Note: the PDK is modified. The flow below ran on IHP SG13G2 with a modified .lib file, in which the cells' delays, pin capacitances and power were randomly rescaled. The results are therefore not those of the original IHP SG13G2. The other PDK files (.lef, .gds, wire RC) are unchanged.

**src/rtl/fb_scanout.sv**
```systemverilog
// VGA scan-out engine: pixel clock-enable timing, scaled framebuffer walk with
// incremental addressing, read-latency compensation. Optional page flipping
// at vertical blank is enabled by defining FB_SCANOUT_DOUBLE_BUF_EN.
module fb_scanout #(
  parameter int H_ACTIVE    = 640,
  parameter int H_FP        = 16,
  parameter int H_SYNC      = 96,
  parameter int H_BP        = 48,
  parameter int V_ACTIVE    = 480,
  parameter int V_FP        = 10,
  parameter int V_SYNC      = 2,
  parameter int V_BP        = 33,
  parameter int PIX_DIV     = 4,
  parameter int SCALE_SHIFT = 2,
  parameter int FB_W        = 160,
  parameter int FB_H        = 120,
  parameter int ADDR_W      = 15,
  parameter int COLOR_W     = 12,
  parameter int RD_LAT      = 1,
  parameter logic [COLOR_W-1:0] BORDER = 12'h000
) (
  input  logic               clk,
  input  logic               rst,
  output logic [ADDR_W:0]    fb_rd_addr,
  output logic               fb_rd_en,
  input  logic [COLOR_W-1:0] fb_rd_data,
  input  logic               swap_req,
  output logic               swap_ack,
  output logic               front_bank,
  output logic               frame_start,
  output logic               hsync,
  output logic               vsync,
  output logic [COLOR_W-1:0] rgb
);

  localparam int H_TOTAL  = H_ACTIVE + H_FP + H_SYNC + H_BP;
  localparam int V_TOTAL  = V_ACTIVE + V_FP + V_SYNC + V_BP;
  localparam int HW       = $clog2(H_TOTAL);
  localparam int VW       = $clog2(V_TOTAL);
  localparam int DW       = $clog2(PIX_DIV);
  localparam int FB_PIX_W = FB_W << SCALE_SHIFT;
  localparam int FB_PIX_H = FB_H << SCALE_SHIFT;

  localparam logic [31:0] HS_START = 32'(H_ACTIVE + H_FP);
  localparam logic [31:0] HS_END   = 32'(H_ACTIVE + H_FP + H_SYNC);
  localparam logic [31:0] VS_START = 32'(V_ACTIVE + V_FP);
  localparam logic [31:0] VS_END   = 32'(V_ACTIVE + V_FP + V_SYNC);
  localparam logic [31:0] SMASK    = 32'((1 << SCALE_SHIFT) - 1);
  localparam logic [ADDR_W-1:0] FB_W_A = ADDR_W'(FB_W);

  typedef struct packed {
    logic ce;
    logic in_fb;
    logic active;
    logic hs;
    logic vs;
  } flags_t;

  localparam flags_t FLAGS_IDLE = '{ce: 1'b0, in_fb: 1'b0, active: 1'b0, hs: 1'b1, vs: 1'b1};

  logic [DW-1:0]     div_cnt;
  logic              pix_ce;
  logic [HW-1:0]     h_cnt;
  logic [VW-1:0]     v_cnt;
  logic [31:0]       h32;
  logic [31:0]       v32;
  logic              h_last;
  logic              v_last;
  logic              h_tex_end;
  logic              v_tex_end;
  logic              active;
  logic              in_fb;
  logic              hs_n;
  logic              vs_n;
  logic [ADDR_W-1:0] row_base;
  logic [ADDR_W-1:0] addr;
  logic [ADDR_W-1:0] next_row;
  flags_t            stage_in;
  flags_t            pipe [RD_LAT];
  flags_t            stage_out;

  // pix_ce is gated by rst so the first enable lands on the first cycle after release
  assign pix_ce = ~rst && (div_cnt == '0);

  always_ff @(posedge clk) begin
    if (rst) begin
      div_cnt <= '0;
    end else if (div_cnt == DW'(PIX_DIV - 1)) begin
      div_cnt <= '0;
    end else begin
      div_cnt <= div_cnt + 1'b1;
    end
  end

  assign h32       = 32'(h_cnt);
  assign v32       = 32'(v_cnt);
  assign h_last    = (h_cnt == HW'(H_TOTAL - 1));
  assign v_last    = (v_cnt == VW'(V_TOTAL - 1));
  assign h_tex_end = ((h32 & SMASK) == SMASK);
  assign v_tex_end = ((v32 & SMASK) == SMASK);
  assign active    = (h32 < 32'(H_ACTIVE)) && (v32 < 32'(V_ACTIVE));
  assign in_fb     = active && (h32 < 32'(FB_PIX_W)) && (v32 < 32'(FB_PIX_H));
  assign hs_n      = !((h32 >= HS_START) && (h32 < HS_END));
  assign vs_n      = !((v32 >= VS_START) && (v32 < VS_END));
  assign next_row  = row_base + FB_W_A;

  always_ff @(posedge clk) begin
    if (rst) begin
      h_cnt    <= '0;
      v_cnt    <= '0;
      row_base <= '0;
      addr     <= '0;
    end else if (pix_ce) begin
      if (h_last) begin
        h_cnt <= '0;
        if (v_last) begin
          v_cnt    <= '0;
          row_base <= '0;
          addr     <= '0;
        end else begin
          v_cnt <= v_cnt + 1'b1;
          // the next line's start address is the updated row_base, loaded in the same step
          if (v_tex_end) begin
            row_base <= next_row;
            addr     <= next_row;
          end else begin
            addr <= row_base;
          end
        end
      end else begin
        h_cnt <= h_cnt + 1'b1;
        if (in_fb && h_tex_end) begin
          addr <= addr + 1'b1;
        end
      end
    end
  end

  assign fb_rd_en    = pix_ce && in_fb;
  assign fb_rd_addr  = {front_bank, addr};
  assign frame_start = pix_ce && (h_cnt == '0) && (v_cnt == VW'(V_ACTIVE));

`ifdef FB_SCANOUT_DOUBLE_BUF_EN
  assign swap_ack = frame_start && swap_req;

  always_ff @(posedge clk) begin
    if (rst) begin
      front_bank <= 1'b0;
    end else if (swap_ack) begin
      front_bank <= ~front_bank;
    end
  end
`else
  logic unused_swap_req;
  assign unused_swap_req = swap_req;
  assign swap_ack        = 1'b0;
  assign front_bank      = 1'b0;
`endif

  // flags ride a RD_LAT-deep pipe so they meet fb_rd_data on the same cycle
  assign stage_in  = '{ce: pix_ce, in_fb: in_fb, active: active, hs: hs_n, vs: vs_n};
  assign stage_out = pipe[RD_LAT-1];

  always_ff @(posedge clk) begin
    if (rst) begin
      for (int unsigned i = 0; i < RD_LAT; i++) begin
        pipe[i] <= FLAGS_IDLE;
      end
    end else begin
      pipe[0] <= stage_in;
      for (int unsigned i = 1; i < RD_LAT; i++) begin
        pipe[i] <= pipe[i-1];
      end
    end
  end

  always_ff @(posedge clk) begin
    if (rst) begin
      rgb   <= '0;
      hsync <= 1'b1;
      vsync <= 1'b1;
    end else if (stage_out.ce) begin
      if (stage_out.in_fb) begin
        rgb <= fb_rd_data;
      end else if (stage_out.active) begin
        rgb <= BORDER;
      end else begin
        rgb <= '0;
      end
      hsync <= stage_out.hs;
      vsync <= stage_out.vs;
    end
  end

endmodule

```
**config.mk**
```make
export PLATFORM = ihp-sg13g2
export DESIGN_NAME = fb_scanout
export DESIGN_NICKNAME = d
export VERILOG_FILES = /design/src/rtl/fb_scanout.sv
export SDC_FILE = /design/constraint.sdc
export NUM_CORES = 1
export LEC_CHECK = 0
export BUFFER_PORTS_ARGS = -buffer_cell sg13g2_buf_2
export CORE_ASPECT_RATIO = 0.9
export CORE_UTILIZATION = 40
export DETAILED_ROUTE_END_ITERATION = 8
export LIB_FILES = /design/modified/sg13g2_stdcell_typ_1p20V_25C.lib
export PLACE_DENSITY = 0.58
export SETUP_SLACK_MARGIN = 0.1
export SLEW_MARGIN = 20
export SYNTH_ARGS = -nofsm -noshare
export SYNTH_HDL_FRONTEND = slang
export SYNTH_SLANG_ARGS = --single-unit
```
**constraint.sdc**
```tcl
create_clock -name clk -period 2.29 [get_ports clk]
set_input_delay 0.458 -clock clk [delete_from_list [all_inputs] [get_ports clk]]
set_output_delay 0.458 -clock clk [all_outputs]
set_load 0.01 [all_outputs]
```
**ihp-sg13g2_excerpts/config.mk**
```make
# Some lines of ihp-sg13g2/config.mk
# A value set with ?= is a default, which the design's own settings replace.
export DONT_USE_CELLS += \
sg13g2_lgcp_1 \
sg13g2_sighold \
sg13g2_slgcp_1 \
sg13g2_dfrbp_2
export IO_PLACER_V ?= Metal2
export IO_PLACER_H ?= Metal3
export MIN_ROUTING_LAYER    ?= Metal2
export MAX_ROUTING_LAYER    ?= Metal5
```
**ihp-sg13g2_excerpts/tech.lef**
```lef
# Some lines of ihp-sg13g2/lef/sg13g2_tech.lef
LAYER Metal1
  TYPE ROUTING ;
  DIRECTION HORIZONTAL ;
  PITCH 0.42 ;
  WIDTH 0.16 ;
END Metal1
LAYER Metal2
  TYPE ROUTING ;
  DIRECTION VERTICAL ;
  PITCH 0.48 ;
  WIDTH 0.20 ;
END Metal2
LAYER Metal3
  TYPE ROUTING ;
  DIRECTION HORIZONTAL ;
  PITCH 0.42 ;
  WIDTH 0.20 ;
END Metal3
LAYER Metal4
  TYPE ROUTING ;
  DIRECTION VERTICAL ;
  PITCH 0.48 ;
  WIDTH 0.20 ;
END Metal4
LAYER Metal5
  TYPE ROUTING ;
  DIRECTION HORIZONTAL ;
  PITCH 0.42 ;
  WIDTH 0.20 ;
END Metal5
# Some lines of ihp-sg13g2/lef/sg13g2_stdcell.lef
SITE CoreSite
  CLASS CORE ;
  SIZE 0.48 BY 3.78 ;
END CoreSite
```
**ihp-sg13g2_excerpts/setRC.tcl**
```tcl
# Some lines of ihp-sg13g2/setRC.tcl
# kohm/um and pF/um, for estimates until the routed wires are extracted.
set_layer_rc -layer Metal2 -resistance 2.53519E-03 -capacitance 1.69121E-04
set_layer_rc -layer Metal3 -resistance 1.54329E-03 -capacitance 1.82832E-04
set_layer_rc -layer Metal4 -resistance 6.31424E-04 -capacitance 1.66454E-04
set_layer_rc -layer Metal5 -resistance 6.84051E-04 -capacitance 8.57431E-05
set_wire_rc -signal -resistance 2.07259E-03 -capacitance 1.73072E-04
set_wire_rc -clock -resistance 2.48603E-03 -capacitance 1.44812E-04
```
**ihp-sg13g2_excerpts/modified/cells.lib**
```liberty
/* Modified .lib (not the original IHP SG13G2 values) */
/* Excerpt of the modified library that the flow read. It holds, for a selection of cell families,
   the type with the most instances after synthesis (run 1). Some cells of the worst setup path
   after synthesis (run 1) are included. Delay tables are given for some arcs of that path, cut to
   the rows and columns near its slews and loads. Where several tables fit an arc's edges, the
   slowest sets its delay; tables that set no delay on this path are left out. Further tables are
   examples, with their first few index points only. Other cells, attributes and tables are omitted.
   */
/* /design/modified/sg13g2_stdcell_typ_1p20V_25C.lib (modified) */
library (sg13g2_stdcell_typ_1p20V_25C) {
  delay_model : table_lookup;
  capacitive_load_unit (1,pf);
  leakage_power_unit : "1pW";
  time_unit : "1ns";
  voltage_unit : "1V";
  nom_voltage : 1.2;
  power_lut_template (POWER_7x7ds1) {
    variable_1 : input_transition_time;
    variable_2 : total_output_net_capacitance;
  }
  lu_table_template (TIMING_DELAY_7x7ds1) {
    variable_1 : input_net_transition;
    variable_2 : total_output_net_capacitance;
  }
  power_lut_template (passive_POWER_7x1ds1) {
    variable_1 : input_transition_time;
  }
  cell (sg13g2_a21o_2) {
    area : 14.5152;
    pin (X) {
      direction : "output";
      function : "((A1*A2)+B1)";
      timing () {
        related_pin : "B1";
        timing_sense : positive_unate;
        timing_type : combinational;
        when : "(A1 * !A2)";
        cell_rise (TIMING_DELAY_7x7ds1) {
          index_1 ("0.0186, 0.0966, 0.174");
          index_2 ("0.001, 0.0468");
          values ( \
            "0.0531522, 0.120878", \
            "0.0883206, 0.157762", \
            "0.110653, 0.182969" \
          );
        }
      }
    }
    pin (A1) {
      direction : "input";
      capacitance : 0.00324658;
    }
    pin (A2) {
      direction : "input";
      capacitance : 0.00323947;
    }
    pin (B1) {
      direction : "input";
      capacitance : 0.00307835;
    }
  }
  cell (sg13g2_a21oi_1) {
    area : 9.072;
    cell_leakage_power : 80.1339;
    pin (Y) {
      direction : "output";
      function : "!((A1*A2)+B1)";
      internal_power () {
        related_pin : "B1";
        rise_power (POWER_7x7ds1) {
          index_1 ("0.0186, 0.0966, 0.174");
          index_2 ("0.001, 0.0234");
          values ( \
            "0.00205045, 0.00245955", \
            "0.0019961, 0.00223201", \
            "0.0021369, 0.00216202" \
          );
        }
      }
    }
    pin (A1) {
      direction : "input";
      capacitance : 0.00337559;
    }
    pin (A2) {
      direction : "input";
      capacitance : 0.00341543;
    }
    pin (B1) {
      direction : "input";
      capacitance : 0.00322368;
    }
  }
  cell (sg13g2_and2_1) {
    area : 9.072;
    cell_leakage_power : 100.455;
    pin (X) {
      direction : "output";
      function : "(A*B)";
    }
    pin (A) {
      direction : "input";
      capacitance : 0.00236458;
    }
    pin (B) {
      direction : "input";
      capacitance : 0.00235859;
    }
  }
  cell (sg13g2_and4_1) {
    area : 14.5152;
    pin (X) {
      direction : "output";
      function : "(A*B*C*D)";
      timing () {
        related_pin : "A";
        timing_sense : positive_unate;
        timing_type : combinational;
        cell_rise (TIMING_DELAY_7x7ds1) {
          index_1 ("0.174, 0.3294");
          index_2 ("0.001, 0.0234, 0.039");
          values ( \
            "0.237479, 0.356582, 0.421146", \
            "0.289772, 0.411714, 0.476604" \
          );
        }
      }
    }
    pin (A) {
      direction : "input";
      capacitance : 0.00220389;
    }
    pin (B) {
      direction : "input";
      capacitance : 0.00232108;
    }
    pin (C) {
      direction : "input";
      capacitance : 0.00231681;
    }
    pin (D) {
      direction : "input";
      capacitance : 0.00232421;
    }
  }
  cell (sg13g2_buf_1) {
    area : 7.2576;
    cell_leakage_power : 69.4997;
    pin (X) {
      direction : "output";
      function : "A";
    }
    pin (A) {
      direction : "input";
      capacitance : 0.0028066;
    }
  }
  cell (sg13g2_buf_2) {
    area : 9.072;
    pin (X) {
      direction : "output";
      function : "A";
      timing () {
        related_pin : "A";
        timing_sense : positive_unate;
        timing_type : combinational;
        cell_rise (TIMING_DELAY_7x7ds1) {
          index_1 ("0.0186, 0.0966");
          index_2 ("0.001, 0.0468");
          values ( \
            "0.0538256, 0.121154", \
            "0.0897681, 0.158134" \
          );
        }
      }
    }
    pin (A) {
      direction : "input";
      capacitance : 0.00324788;
    }
  }
  cell (sg13g2_buf_4) {
    area : 14.5152;
    pin (X) {
      direction : "output";
      function : "A";
      timing () {
        related_pin : "A";
        timing_sense : positive_unate;
        timing_type : combinational;
        cell_rise (TIMING_DELAY_7x7ds1) {
          index_1 ("0.0186, 0.0966");
          index_2 ("0.001, 0.0936, 0.156");
          values ( \
            "0.0680282, 0.140613, 0.182874", \
            "0.10806, 0.18178, 0.223821" \
          );
        }
        cell_fall (TIMING_DELAY_7x7ds1) {
          index_1 ("0.0186, 0.0966");
          index_2 ("0.001, 0.0936");
          values ( \
            "0.0599468, 0.12158", \
            "0.0958513, 0.158453" \
          );
        }
      }
    }
    pin (A) {
      direction : "input";
      capacitance : 0.00459067;
    }
  }
  cell (sg13g2_dfrbpq_1) {
    area : 48.9888;
    cell_leakage_power : 367.572;
    pin (Q) {
      direction : "output";
      function : "IQ";
      timing () {
        related_pin : "CLK";
        timing_sense : non_unate;
        timing_type : rising_edge;
        cell_rise (TIMING_DELAY_7x7ds1) {
          index_1 ("0.0186, 0.0966, 0.174");
          index_2 ("0.001, 0.0234");
          values ( \
            "0.242284, 0.343412", \
            "0.300519, 0.402538", \
            "0.340306, 0.442138" \
          );
        }
      }
    }
    pin (CLK) {
      direction : "input";
      capacitance : 0.00318513;
      internal_power () {
        rise_power (passive_POWER_7x1ds1) {
          index_1 ("0.0186, 0.0966");
          values ( \
            "0.00729089, 0.00703593" \
          );
        }
      }
    }
    pin (D) {
      direction : "input";
      capacitance : 0.00163256;
    }
    pin (RESET_B) {
      direction : "input";
      capacitance : 0.00584966;
    }
    ff (IQ,IQN) {
      clear : "RESET_B'";
      clocked_on : "CLK";
      next_state : "D";
    }
  }
  cell (sg13g2_inv_1) {
    area : 5.4432;
    cell_leakage_power : 34.6518;
    pin (Y) {
      direction : "output";
      function : "!(A)";
      timing () {
        related_pin : "A";
        timing_sense : negative_unate;
        timing_type : combinational;
        cell_rise (TIMING_DELAY_7x7ds1) {
          index_1 ("0.0186, 0.0966, 0.174");
          index_2 ("0.001, 0.0234, 0.039");
          values ( \
            "0.0283793, 0.117158, 0.176829", \
            "0.0549701, 0.175783, 0.237832", \
            "0.0682538, 0.222221, 0.291507" \
          );
        }
      }
    }
    pin (A) {
      direction : "input";
      capacitance : 0.0031542;
    }
  }
  cell (sg13g2_mux2_1) {
    area : 18.144;
    cell_leakage_power : 273.436;
    pin (X) {
      direction : "output";
      function : "(!S*A0)+(S*A1)";
      timing () {
        related_pin : "A0";
        timing_sense : positive_unate;
        timing_type : combinational;
        cell_rise (TIMING_DELAY_7x7ds1) {
          index_1 ("0.0186, 0.0966, 0.174");
          index_2 ("0.001, 0.0234, 0.039");
          values ( \
            "0.074652, 0.141382, 0.183326", \
            "0.108209, 0.175254, 0.217289", \
            "0.131045, 0.198933, 0.241104" \
          );
        }
      }
    }
    pin (A0) {
      direction : "input";
      capacitance : 0.00308641;
    }
    pin (A1) {
      direction : "input";
      capacitance : 0.00320192;
    }
    pin (S) {
      direction : "input";
      capacitance : 0.00560584;
    }
  }
  cell (sg13g2_nand2_1) {
    area : 7.2576;
    cell_leakage_power : 47.9349;
    pin (Y) {
      direction : "output";
      function : "!(A*B)";
      timing () {
        related_pin : "A";
        timing_sense : negative_unate;
        timing_type : combinational;
        cell_rise (TIMING_DELAY_7x7ds1) {
          index_1 ("0.0186, 0.0966");
          index_2 ("0.001, 0.0234, 0.039");
          values ( \
            "0.022718, 0.0868603, 0.130096", \
            "0.0437056, 0.129513, 0.174291" \
          );
        }
      }
    }
    pin (A) {
      direction : "input";
      capacitance : 0.00274163;
    }
    pin (B) {
      direction : "input";
      capacitance : 0.00282921;
    }
  }
  cell (sg13g2_nor2_1) {
    area : 7.2576;
    cell_leakage_power : 58.8757;
    pin (Y) {
      direction : "output";
      function : "!(A+B)";
      internal_power () {
        related_pin : "B";
        rise_power (POWER_7x7ds1) {
          index_1 ("0.0186, 0.0966");
          index_2 ("0.001, 0.0234");
          values ( \
            "0.00141704, 0.00168208", \
            "0.00136412, 0.0015214" \
          );
        }
      }
    }
    pin (A) {
      direction : "input";
      capacitance : 0.0035576;
    }
    pin (B) {
      direction : "input";
      capacitance : 0.0034153;
    }
  }
  cell (sg13g2_nor3_2) {
    area : 16.3296;
    pin (Y) {
      direction : "output";
      function : "!(A+B+C)";
      timing () {
        related_pin : "C";
        timing_sense : negative_unate;
        timing_type : combinational;
        cell_rise (TIMING_DELAY_7x7ds1) {
          index_1 ("0.0186, 0.0966");
          index_2 ("0.001, 0.0468");
          values ( \
            "0.066206, 0.362542", \
            "0.0994242, 0.40446" \
          );
        }
      }
    }
    pin (A) {
      direction : "input";
      capacitance : 0.00673884;
    }
    pin (B) {
      direction : "input";
      capacitance : 0.00672961;
    }
    pin (C) {
      direction : "input";
      capacitance : 0.00651906;
    }
  }
  cell (sg13g2_o21ai_1) {
    area : 9.072;
    cell_leakage_power : 113.976;
    pin (Y) {
      direction : "output";
      function : "!((A1+A2)*B1)";
      timing () {
        related_pin : "A1";
        timing_sense : negative_unate;
        timing_type : combinational;
        cell_rise (TIMING_DELAY_7x7ds1) {
          index_1 ("0.0186, 0.0966, 0.174");
          index_2 ("0.001, 0.0234");
          values ( \
            "0.0748625, 0.250462", \
            "0.10679, 0.286756", \
            "0.12755, 0.317817" \
          );
        }
      }
    }
    pin (A1) {
      direction : "input";
      capacitance : 0.00330412;
    }
    pin (A2) {
      direction : "input";
      capacitance : 0.00327379;
    }
    pin (B1) {
      direction : "input";
      capacitance : 0.00314544;
    }
  }
  cell (sg13g2_or3_1) {
    area : 12.7008;
    cell_leakage_power : 87.7846;
    pin (X) {
      direction : "output";
      function : "(A+B+C)";
      timing () {
        related_pin : "A";
        timing_sense : positive_unate;
        timing_type : combinational;
        cell_rise (TIMING_DELAY_7x7ds1) {
          index_1 ("0.0186, 0.0966");
          index_2 ("0.001, 0.0234, 0.039");
          values ( \
            "0.0684298, 0.140129, 0.186461", \
            "0.111769, 0.183886, 0.230176" \
          );
        }
      }
    }
    pin (A) {
      direction : "input";
      capacitance : 0.00212727;
    }
    pin (B) {
      direction : "input";
      capacitance : 0.00207266;
    }
    pin (C) {
      direction : "input";
      capacitance : 0.00197053;
    }
  }
  cell (sg13g2_tiehi) {
    area : 7.2576;
    cell_leakage_power : 33.6783;
    pin (L_HI) {
      direction : "output";
      function : "1";
    }
  }
  cell (sg13g2_xor2_1) {
    area : 14.5152;
    cell_leakage_power : 140.461;
    pin (X) {
      direction : "output";
      function : "(A^B)";
      timing () {
        related_pin : "A";
        timing_sense : non_unate;
        timing_type : combinational;
        cell_rise (TIMING_DELAY_7x7ds1) {
          index_1 ("0.0186, 0.0966");
          index_2 ("0.001, 0.0234");
          values ( \
            "0.0898511, 0.291721", \
            "0.13363, 0.342364" \
          );
        }
      }
    }
    pin (A) {
      direction : "input";
      capacitance : 0.00620489;
    }
    pin (B) {
      direction : "input";
      capacitance : 0.00554646;
    }
  }
}
```
# results with the modified .lib
# Yosys cells after proc, flatten, opt, wreduce, memory -nomap -nowiden
# Memory sizes are Yosys's and may differ from the RTL's.
# Index checks and enable logic that the tools add are counted.
[op_classes]
addsub = 5
magnitude_cmp = 6
eq_ne = 6
muxes = 12
bitwise_logic = 1
n_reduce_logical = 19
[ops]
columns = ["cell", "n"]
rows = [
  ["15-bit two-way mux", 4],
  ["10-bit by 1-bit adder with 10-bit output, second input constant", 2],
  ["10-bit == test, second input constant", 2],
  ["10-bit < comparator, second input constant", 2],
  ["10-bit by 9-bit < comparator with 1-bit output, second input constant", 2],
  ["10-bit two-way mux", 2],
  ["15-bit by 1-bit adder with 15-bit output, second input constant", 1],
  ["15-bit by 8-bit adder with 15-bit output, second input constant", 1],
  ["12-bit two-way mux", 1],
  ["10-bit by 9-bit == test with 1-bit output, second input constant", 1],
  ["10-bit greater-or-equal comparator, second input constant", 1],
  ["10-bit by 9-bit greater-or-equal comparator with 1-bit output, second input constant", 1],
  ["1-bit logical AND", 10],
  ["10-bit zero test", 1],
  ["2-bit == test, second input constant", 3],
  ["5-bit two-way mux", 1],
  ["5-bit OR reduction", 1],
  ["1-bit two-way mux", 4],
  ["2-bit AND reduction", 2],
  ["2-bit by 1-bit adder with 2-bit output, second input constant", 1],
  ["1-bit zero test", 2],
  ["2-bit zero test", 1],
  ["2-bit nonzero test", 1],
  ["2-bit OR reduction", 1],
  ["1-bit NOT", 1],
]
[word_totals]
reg_bits = 66
mem_bits_rw = 5
input_bits = 15
output_inout_bits = 34
n_memories = 1
[memory_table]
columns = ["memory", "depth", "width", "read_ports", "rd_clocked_by_memory_dff", "write_ports", "line_no", "rtl"]
rows = [
  ["pipe", 1, 5, 1, 0, 1, "79", "flags_t pipe [RD_LAT];"],
]

# Depth between registers and ports, before layout
# Gate-level depths: netlist (run 1).
[logic_depth]
ltp_word = 7
depth_mapped = 8
ltp_nobuf = 5

# Worst setup path before layout (run 1)
# No wires, ideal clock.
[synth_timing]
path_type = "input to register"
from = "in rst"
to = "reg addr[1]"
setup_time_ns = 0.221
t_arrival_ns = 1.463
required_ns = 2.069
path_slack_ns = 0.606
cell_stages = 8
n_path_buf = 3
path_cell_list = "buf_4 > nor3_2 > and4_1 > buf_2 > a21o_2 > buf_4 > a21oi_1 > nor3_1"
[synth_via]
elab_chain_cells = 3
[synth_lines]
columns = ["item", "line_no", "rtl"]
rows = [
  ["from (decl)", "23", "input logic rst,"],
  ["1-bit NOT", "83", "assign pix_ce = ~rst && (div_cnt == '0);"],
  ["1-bit logical AND", "83", ""],
  ["2-bit AND reduction (no line)", "--", ""],
  ["to (signal assigned)", "125", "addr <= next_row;"],
  ["to (signal assigned)", "127", "addr <= row_base;"],
  ["to (signal assigned)", "133", "addr <= addr + 1'b1;"],
  ["to (decl)", "76", "logic [ADDR_W-1:0] addr;"],
]
# Several ways; a longest one is shown, not always the timed one.
# A chain may end at the register's enable or synchronous reset.

# Worst setup path in the final report (run 1)
[layout_timing]
from = "reg v_cnt[8]"
to = "out frame_start"
[layout_via]
elab_chain_cells = 2
[layout_lines]
columns = ["item", "line_no", "rtl"]
rows = [
  ["from (decl)", "64", "logic [VW-1:0] v_cnt;"],
  ["from (signal assigned)", "121", "v_cnt <= v_cnt + 1'b1;"],
  ["10-bit by 9-bit == test with 1-bit output", "141", "assign frame_start = pix_ce && (h_cnt == '0) && (v_cnt == VW'(V_ACTIVE));"],
  ["1-bit logical AND", "141", ""],
  ["to (decl)", "30", "output logic frame_start,"],
]
# No other way between the ends.

# The excerpt's cells in the synthesized netlist (run 1)
[synth_cells_by_type]
columns = ["cell", "n", "total_area_um2"]
rows = [
  ["dfrbpq_1", 70, 3429.2],
  ["nor2_1", 46, 333.8],
  ["a21oi_1", 31, 281.2],
  ["o21ai_1", 29, 263.1],
  ["nand2_1", 27, 196.0],
  ["and2_1", 21, 190.5],
  ["buf_1", 16, 116.1],
  ["xor2_1", 14, 203.2],
  ["inv_1", 10, 54.4],
  ["buf_2", 6, 54.4],
  ["and4_1", 5, 72.6],
  ["or3_1", 4, 50.8],
  ["nor3_2", 3, 49.0],
  ["mux2_1", 2, 36.3],
  ["buf_4", 2, 29.0],
  ["a21o_2", 1, 14.5],
  ["tiehi", 1, 7.3],
  ["other types (17)", 119, 1354.7],
  ["total", 407, 6736.2],
]

# Slew, load and delay along the worst setup path after synthesis (run 1)
# No wires, ideal clock.
[synth_launch]
path_type = "input to register"
input_arrival_ns = 0.4580
[synth_arcs]
columns = ["cell", "arc", "edges", "input_transition_ns", "load_cap_pF", "cell_delay_ns"]
rows = [
  ["buf_4", "A->X", "fall->fall", 0.0000, 0.0284, 0.0695],
  ["nor3_2", "C->Y", "fall->rise", 0.0343, 0.0143, 0.1594],
  ["and4_1", "A->X", "rise->rise", 0.1890, 0.0062, 0.2705],
  ["buf_2", "A->X", "rise->rise", 0.0769, 0.0321, 0.1269],
  ["a21o_2", "B1->X", "rise->rise", 0.0734, 0.0104, 0.0921],
  ["buf_4", "A->X", "rise->rise", 0.0389, 0.0318, 0.1027],
  ["a21oi_1", "A1->Y", "rise->fall", 0.0470, 0.0036, 0.0583],
  ["nor3_1", "B->Y", "fall->rise", 0.0533, 0.0016, 0.1260],
]
[synth_capture]
t_arrival_ns = 1.4634
required_ns = 2.0691
path_slack_ns = 0.6057

# results with the modified .lib
==> results of run 1 <==
-- worst min path at each step --
stage / start / end / slack (ps) / depth (start not counted)
finish: fb_rd_data[10] / rgb[10] / 320 / 3
floorplan: row_base[2] / row_base[2] / 400 / 1
detailed placement: pipe[0][1] / hsync / 410 / 2
global route: fb_rd_data[3] / rgb[3] / 300 / 3
global placement: row_base[3] / row_base[3] / 410 / 1
CTS: fb_rd_data[10] / rgb[10] / 310 / 3
-- per-layer routing --
metal   vias to the layer above  wire, um  global-route usage [%]
Metal5                        -         0                       0
Metal3                       58      5440                    10.0
Metal4                        0       200                   0.102
Metal2                     1435      7170                    17.1
Metal1                     1732         -                       -
-- flip-flops by register name (all words and copies together), names as in the netlist --
signal	cells
row_base	15
div_cnt	2
hsync	1
addr	15
vsync	1
pipe	4
rgb	12
h_cnt	10
v_cnt	10
-- cell usage after synthesis (all sizes together), types with 4 or more instances --
master  instances
buf            24
xor2           14
a22oi          17
inv            10
xnor2          10
dfrbpq         70
a221oi          4
and4            5
a21o            8
nand3          17
o21ai          29
nor3           19
nor4           10
nand2          27
nand3b          4
nor2b           7
and2           21
nor2           49
nand4          13
a21oi          31
and3            8
or3             4
-- stage by stage --
stage	instance area [um^2]	power, uW	TNS, ps	worst slack [ps]
detailed placement	7660	1220	0	96.3
floorplan	7250	1180	0	606
CTS	8220	2230	0	101
global route	8300	2300	-8.16	-8.16
finish	8300	2210	0	154
global placement	7660	1210	0	175
-- power groups by stage --
stage	logic (uW)	registers, uW	clock network, uW
final	88.6	1120	1010
after floorplan	54.3	1130	0
after global routing	101	1120	1090
after detailed placement	88.0	1130	0
after global placement	87.6	1130	0
after CTS	88.4	1120	1030
-- area by class of cell --
class,count,area [um^2],share of cell area [%]
Timing Repair Buffer,88,733,8.83
Tie cell,73,530,6.38
Clock buffer,27,483,5.82
Sequential cell,70,3440,41.4
Inverter,10,54.4,0.656
Multi-Input combinational cell,301,3060,36.9
-- worst max-delay path, stage by stage (launching register included) --
cell and delay (ps):
dfrbpq_2 310, nand4_1 210, nor4_2 270, nand4_1 190, nor4_2 210, buf_2 140
-- what timing repair did --
action,in CTS,in global routing
resized for setup,5,4
pin swaps,4,3
setup buffers,6,9
hold buffers,0,0
setup endpoints to repair,1,9
-- logic make-up after synthesis --
family / Yosys count / synth area share, %
and+or+nand+nor: 186 / 26.2
AOI/OAI and AO/OA: 89 / 13.2
DFF: 70 / 50.9
buffers and inverters: 34 / 3.77
xor gates and xnor gates: 24 / 5.17
muxes: 2 / 0.539
other: 2 / 0.215
-- placed cells by master (no fill, tap or decap), drive strengths merged, types with 2 or more instances in the layout --
| cell type | instances |
|---|---|
| buf | 115 |
| tiehi | 70 |
| dfrbpq | 70 |
| nor2 | 49 |
| a21oi | 31 |
| o21ai | 29 |
| nand2 | 27 |
| and2 | 21 |
| nor3 | 19 |
| nand3 | 17 |
| a22oi | 17 |
| xor2 | 14 |
| nand4 | 13 |
| inv | 10 |
| xnor2 | 10 |
| nor4 | 10 |
| a21o | 8 |
| and3 | 8 |
| nor2b | 7 |
| and4 | 5 |
| or3 | 4 |
| a221oi | 4 |
| nand3b | 4 |
| tielo | 3 |
| mux2 | 2 |
==> results.tsv, run 1 <==
metric	value	unit
power_switching	474	uW
antenna_found_initial	0	
cts_root_buffer	buf_4	
gp_congestion	0.467	
cp-start-kind	flip-flop	
cts.sink_count	70	
drv_fanout	1	
overflow	0	
p_seq_share	50.5	%
drc	0	
track_usage	6.61	%
yosysTopAreaCell	dfrbpq_1	
path_clk_slew	30	ps
hpwl	9.47	mm
cp_max_fo	4	
taps	0	
cts_tree	built	
ys_seq_elements	70	
cp.arrival	1680	ps
p_leak	0.323	uW
vias	3225	
rsz0062_at_grt	yes	
route.antenna.remaining_nets	0	
cts_made_buffers	17	
grt_pass1_vias	3261	
drive_gt1_share	17.0	%
hold_class	in -> reg	
num-nets-final	576	
wire_per_inst	22.5	um
r2r-end	addr[1]	
p_per_area	266	mW/mm^2
timing.fmax	468	MHz
ios	49	
required	1830	ps
worstReg2RegStart	v_cnt[8]	
critical_path.endpoint_type	primary output	
dp_cells	527	
avgSynthCellArea	16.6	um^2
core.rowCount	32	
ys_types	34	
p_sw_share	21.4	%
violations	max-fanout violations	
routed_via_density	5.67	
synthFlopType	dfrbpq_1	
rr_worst_depth	11	
period_share	93.3	%
drt-initial-drc-count	114	
core	0.0165	mm^2
htree_levels	4	
irDropWorstVdd	2440	uV
n_antenna_cell	0	
outcome	finished with violations	
p_int	1740	uW
drt_first_pass_iters	4	
finalMaxSlewViolations	0	
fill_cells	1017	
crit_type	reg -> out	
syn_area	0.00674	mm^2
tightestPinTransition	419	ps
skew	5.39	ps
reg2reg_setup_slack	250	ps
area_growth	23.2	%
slew_headroom	83.3	%
synth_top_area_share	50.9	%
grt_max_degree	17	
synth_area_leaders	dfrbpq_1, nor2_1, a21oi_1	
holdWs	316	ps
initial_core_util	40.9	%
ys_warn_count	1	
dieArea	0.0272	mm^2
p_comb_share	4.0	%
cp-endpoint	frame_start	
crit_start	v_cnt[8]	
cap_violations	0	
postSynthCellCount	407	
clk_latency	350	ps
fin_util	50.3	%
clockPowerShare	45.5	%
io_buffers	44	
cts_buffer_depth	2	
ys_seq_area_share	50.9	%
wl	12.8	mm
finalNonFillerCells	569	
die_w	172	um
finalSetupViolCount	0	
grt_first_pass_wirelength	20.4	mm
hold_violations	0	
finalCriticalPeriod	2140	ps
fp.dieH	158	um
Power figures use the tool's default switching activity.
==> inputs of run 2 (changes only) <==
--- a/config.mk
+++ b/config.mk
@@ -7,10 +7,11 @@
 export LEC_CHECK = 0
 export BUFFER_PORTS_ARGS = -buffer_cell sg13g2_buf_2
 export CORE_ASPECT_RATIO = 0.9
-export CORE_UTILIZATION = 40
+export CORE_UTILIZATION = 35
 export DETAILED_ROUTE_END_ITERATION = 8
 export LIB_FILES = /design/modified/sg13g2_stdcell_typ_1p20V_25C.lib
-export PLACE_DENSITY = 0.58
+export PLACE_DENSITY = 0.52
+export RECOVER_POWER = 25
 export SETUP_SLACK_MARGIN = 0.1
 export SLEW_MARGIN = 20
 export SYNTH_ARGS = -nofsm -noshare
# results with the modified .lib
==> run 2 against run 1 <==
Non-clock buffer count decreased by 7. The flow still finishes with violations (max-fanout violations). Sequential cell count stayed put. Combinational power fell by 1%. Highest routed layer unchanged. Critical endpoint unchanged. Power increased by 28%. Routed wire length down 1.3%. Largest cell class unchanged. Via count is 2.0% lower. Global-route usage down 0.85 points. Utilization is 4.6 points lower. First-iteration DRC count is 29% higher. Clock skew about the same. Die area grew 11%. Register-to-register slack improved by 50 ps.
==> results.tsv, run 2 (synthesis gave the netlist of run 1 again) <==
metric	value	unit
outcome	finished with violations	
violations	max-fanout violations	
n_antenna_cell	0	
cts_hold_buffers	0	
die_w	181	um
holdWs	355	ps
cap_violations	0	
p_leak	0.402	uW
finalNonFillerCells	562	
cpPeakStageDelay	310	ps
crit_chain	nand4_1 > buf_2 > nor4_2 > nand4_1 > nor4_2 > buf_2	
clk_latency	310	ps
cp_max_fo	5	
cp-start-kind	flip-flop	
dieArea	0.0302	mm^2
route.antenna.remaining_nets	0	
fill_cells	1163	
dp_cells	528	
hold_class	in -> reg	
antenna_found_initial	0	
drive_gt1_share	14.4	%
overflow	0	
drt_first_pass_iters	4	
grt_pass1_vias	3221	
cts_made_buffers	17	
layout_common_cells	tiehi, dfrbpq_1, buf_1	
cts_root_buffer	buf_8	
skew	4.98	ps
routed_via_density	5.62	
finalMaxSlewViolations	0	
drt-initial-drc-count	147	
drv_fanout	1	
worst_slack	166	ps
grt.metal3_usage	8.81	%
irDropWorstVdd	9160	uV
timing.fmax	471	MHz
pre_cts_slack	59.3	ps
layout_commonest_cell	tiehi	
wl	12.6	mm
required	1830	ps
htree_levels	4	
gp_congestion	0.463	
tightestPinTransition	413	ps
placed_area	0.00767	mm^2
ios	49	
gr-usage-metal4	0.0594	%
reg_top3	addr x15, row_base x15, rgb x12	
hpwl	9.41	mm
fin_util	45.7	%
io_buffers	44	
period_share	92.8	%
track_usage	5.76	%
crit_type	reg -> out	
wire_per_inst	22.5	um
core.rowCount	34	
num-nets-final	569	
use_metal2	14.9	%
taps	0	
top_usage_layer	Metal2	
hold_violations	0	
grt_max_degree	17	
path_clk_slew	30	ps
rsz0062_at_grt	yes	
finalSetupViolCount	0	
finalCriticalPeriod	2120	ps
drc	0	
fp.dieH	167	um
area_growth	27.3	%
initial_core_util	35.9	%
critical_path.endpoint_type	primary output	
cp.arrival	1670	ps
crit_slowest_cell	dfrbpq_2	
slew_headroom	83.5	%
fin_area	0.00858	mm^2
grt_first_pass_wirelength	20.2	mm
p_per_area	329	mW/mm^2
core	0.0188	mm^2
cts_tree	built	
vias	3160	
cts.sink_count	70	
cts_buffer_depth	2	
reg2reg_setup_slack	300	ps
-- run 2: cell types whose count changed in the layout (fill, tap and decap cells not counted), sizes merged --
cell  change
buf       -7
-- run 2: power breakdown --
group	internal (uW)	switching [uW]
Sequential	1110	12.1
Clock	1120	500
Combinational	25.5	62.1
-- run 2: routing by layer --
layer / wire [um] / vias to the layer above
Metal5: 0 / -
Metal4: 244 / 0
Metal3: 5240 / 45
Metal2: 7160 / 1388
Metal1: - / 1727
-- run 2: layout make-up --
class                      count  area [um^2]  area share [%]
sequential                    70         3440            40.1
tie                           73          530            6.18
inverter                      10         54.4           0.635
clock buffer                  27          840            9.79
timing repair buffer          81          655            7.64
multi-input combinational    301         3060            35.7
-- run 2: critical path, delay by kind of cell, from the launching register on --
family | cells | cell delay, ps
flops | 1 | 310
simple gates | 4 | 810
buf+inv | 2 | 250
-- run 2: final timing paths --
path                  startpoint           to  cells past startpoint
setup / recovery        v_cnt[6]  frame_start                      6
hold / removal    fb_rd_data[10]      rgb[10]                      3
setup reg to reg        v_cnt[6]  row_base[9]                      7
hold reg to reg      row_base[3]  row_base[3]                      1
-- run 2: stage by stage --
step           setup TNS (ps)  power, uW
4_1_cts                     0       2860
5_1_grt                 -19.2       2920
3_3_place_gp                0       1210
3_5_place_dp                0       1220
6_report                    0       2830
2_1_floorplan               0       1180
-- run 2: timing repair --
| action | in CTS | in global routing |
|---|---|---|
| gates resized for setup | 2 | 4 |
| setup buffers | 2 | 5 |
| endpoints found under the setup margin | 1 | 5 |
| pin swaps | 1 | 5 |
==> inputs of run 3 (changes only) <==
--- a/config.mk
+++ b/config.mk
@@ -9,6 +9,7 @@
 export CORE_ASPECT_RATIO = 0.9
 export CORE_UTILIZATION = 35
 export DETAILED_ROUTE_END_ITERATION = 8
+export GPL_TIMING_DRIVEN = 0
 export LIB_FILES = /design/modified/sg13g2_stdcell_typ_1p20V_25C.lib
 export PLACE_DENSITY = 0.52
 export RECOVER_POWER = 25
# results with the modified .lib
==> run 3 against run 2 <==
The flow still finishes with violations (max-fanout violations). Setup slack got worse by 15 ps. Register-to-register slack worse by 150 ps. Count of clock-buffer cells in the layout stayed put. Global-route usage grew 0.61 points. Final cell count is 1.2% higher. Die area stayed put. Clock power hardly changed. Sequential cell count stayed put. Critical path depth increased by 3. Sequential share of layout area fell by 0.24 points. Utilization up 0.37 points. Power is 0.76% higher.
==> results.tsv, run 3 (synthesis gave the netlist of run 1 again) <==
metric	value	unit
cpPeakStageDelay	390	ps
period_share	93.4	%
io_buffers	43	
routed_via_density	5.73	
cts_tree	built	
irDropWorstVdd	19200	uV
track_usage	6.37	%
taps	0	
num-nets-final	576	
layout_commonest_cell	tiehi	
reg_top3	addr x15, row_base x15, rgb x12	
dr_wl_metal3	6.31	mm
cts.sink_count	70	
n_antenna_cell	0	
drv_fanout	1	
p_leak	0.401	uW
route.antenna.remaining_nets	0	
tightestPinTransition	430	ps
htree_levels	4	
gp_congestion	0.474	
path_clk_slew	30	ps
hpwl	10.5	mm
drt-initial-drc-count	93	
p_per_area	329	mW/mm^2
outcome	finished with violations	
finalSetupViolCount	0	
required	2410	ps
initial_core_util	35.9	%
die_w	181	um
rsz0062_at_grt	yes	
clk_latency	310	ps
core	0.0188	mm^2
cpLargestDelayFamily	simple AND/OR/NAND/NOR gates	
timing.fmax	467	MHz
antenna_found_initial	0	
vias	3258	
slew_headroom	82.8	%
cts_made_buffers	17	
path_buf_inv	4	
core.rowCount	34	
layout_common_cells	tiehi, dfrbpq_1, buf_1	
finalCriticalPeriod	2140	ps
finalMaxSlewViolations	0	
drc	0	
power	2850	uW
fin_util	46.1	%
overflow	0	
fp.dieH	167	um
violations	max-fanout violations	
skew	5.80	ps
crit_chain	nor3_1 > buf_2 > buf_1 > nand4_1 > buf_2 > buf_1 > nor2_2 > xor2_1 > and2_1	
dieArea	0.0302	mm^2
ios	49	
cts_buffer_depth	2	
min_from	fb_rd_data[10]	
cts_root_buffer	buf_8	
wl_metal4	210	um
hold_violations	0	
cp-start-kind	flip-flop	
worstReg2RegStart	div_cnt[0]	
hold_class	in -> reg	
cap_violations	0	
drive_gt1_share	15.5	%
wl	14.0	mm
crit_type	reg -> reg	
cp_max_fo	8	
grt_max_degree	17	
crit_start	div_cnt[0]	
area_growth	28.3	%
crit_slowest_cell	dfrbpq_1	
drt-metal2-wl	7.50	mm
drt_first_pass_iters	4	
cp.arrival	2260	ps
critical_path.endpoint_type	flip-flop	
grt_pass1_vias	3343	
grt_first_pass_wirelength	21.9	mm
wire_per_inst	24.7	um
[run 3: final timing paths]
| path | to | slack [ps] | cells past startpoint |
|---|---|---|---|
| worst max-delay path | v_cnt[2] | 150 | 9 |
| worst max register to register | v_cnt[2] | 150 | 9 |
| worst min register to register | addr[0] | 420 | 2 |
| worst min-delay path | rgb[10] | 350 | 3 |
[run 3: what timing repair did]
action,4_1_cts,5_1_grt
setup buffers,2,3
hold buffers,0,0
setup endpoints to repair,4,14
gates resized for setup,2,13
pin swaps,2,3
[run 3: final cells by class]
class	count	area (um^2)
fill	1150	10100
inverter	10	54.4
timing repair buffer	64	517
sequential	70	3440
clock buffer	27	840
multi-input combinational	301	3070
buffer	24	192
tie	73	530
[run 3: worst min-delay path, delay by kind of cell]
kind                   cells  cell delay, ps
buffers and inverters      1              50
AOI/OAI and AO/OA          1              50
and+or+nand+nor            1              40
[run 3: report_power, final]
part	internal, uW	switching [uW]
clock network	1120	511
registers	1110	13.2
logic	28.5	66.8
total	2260	591
[run 3: per-layer routing]
layer	vias up	share of wire [%]	global-route usage, %
Metal1	1737	-	-
Metal5	-	0	0
Metal4	0	1.5	0
Metal3	50	45	10.5
Metal2	1471	53	15.6
[run 3: metrics by stage]
| stage | cells | area [um^2] | hold slack, ps | setup slack, ps | TNS [ps] |
|---|---|---|---|---|---|
| 6_report | 569 | 8650 | 355 | 151 | 0 |
| 5_1_grt | 569 | 8650 | 354 | 70.4 | 0 |
| 4_1_cts | 566 | 8630 | 343 | 145 | 0 |
| 3_5_place_dp | 537 | 7760 | 411 | -17.2 | -38.6 |
| 3_3_place_gp | 521 | 7640 | 413 | 226 | 0 |
| 2_1_floorplan | 478 | 7250 | 395 | 606 | 0 |
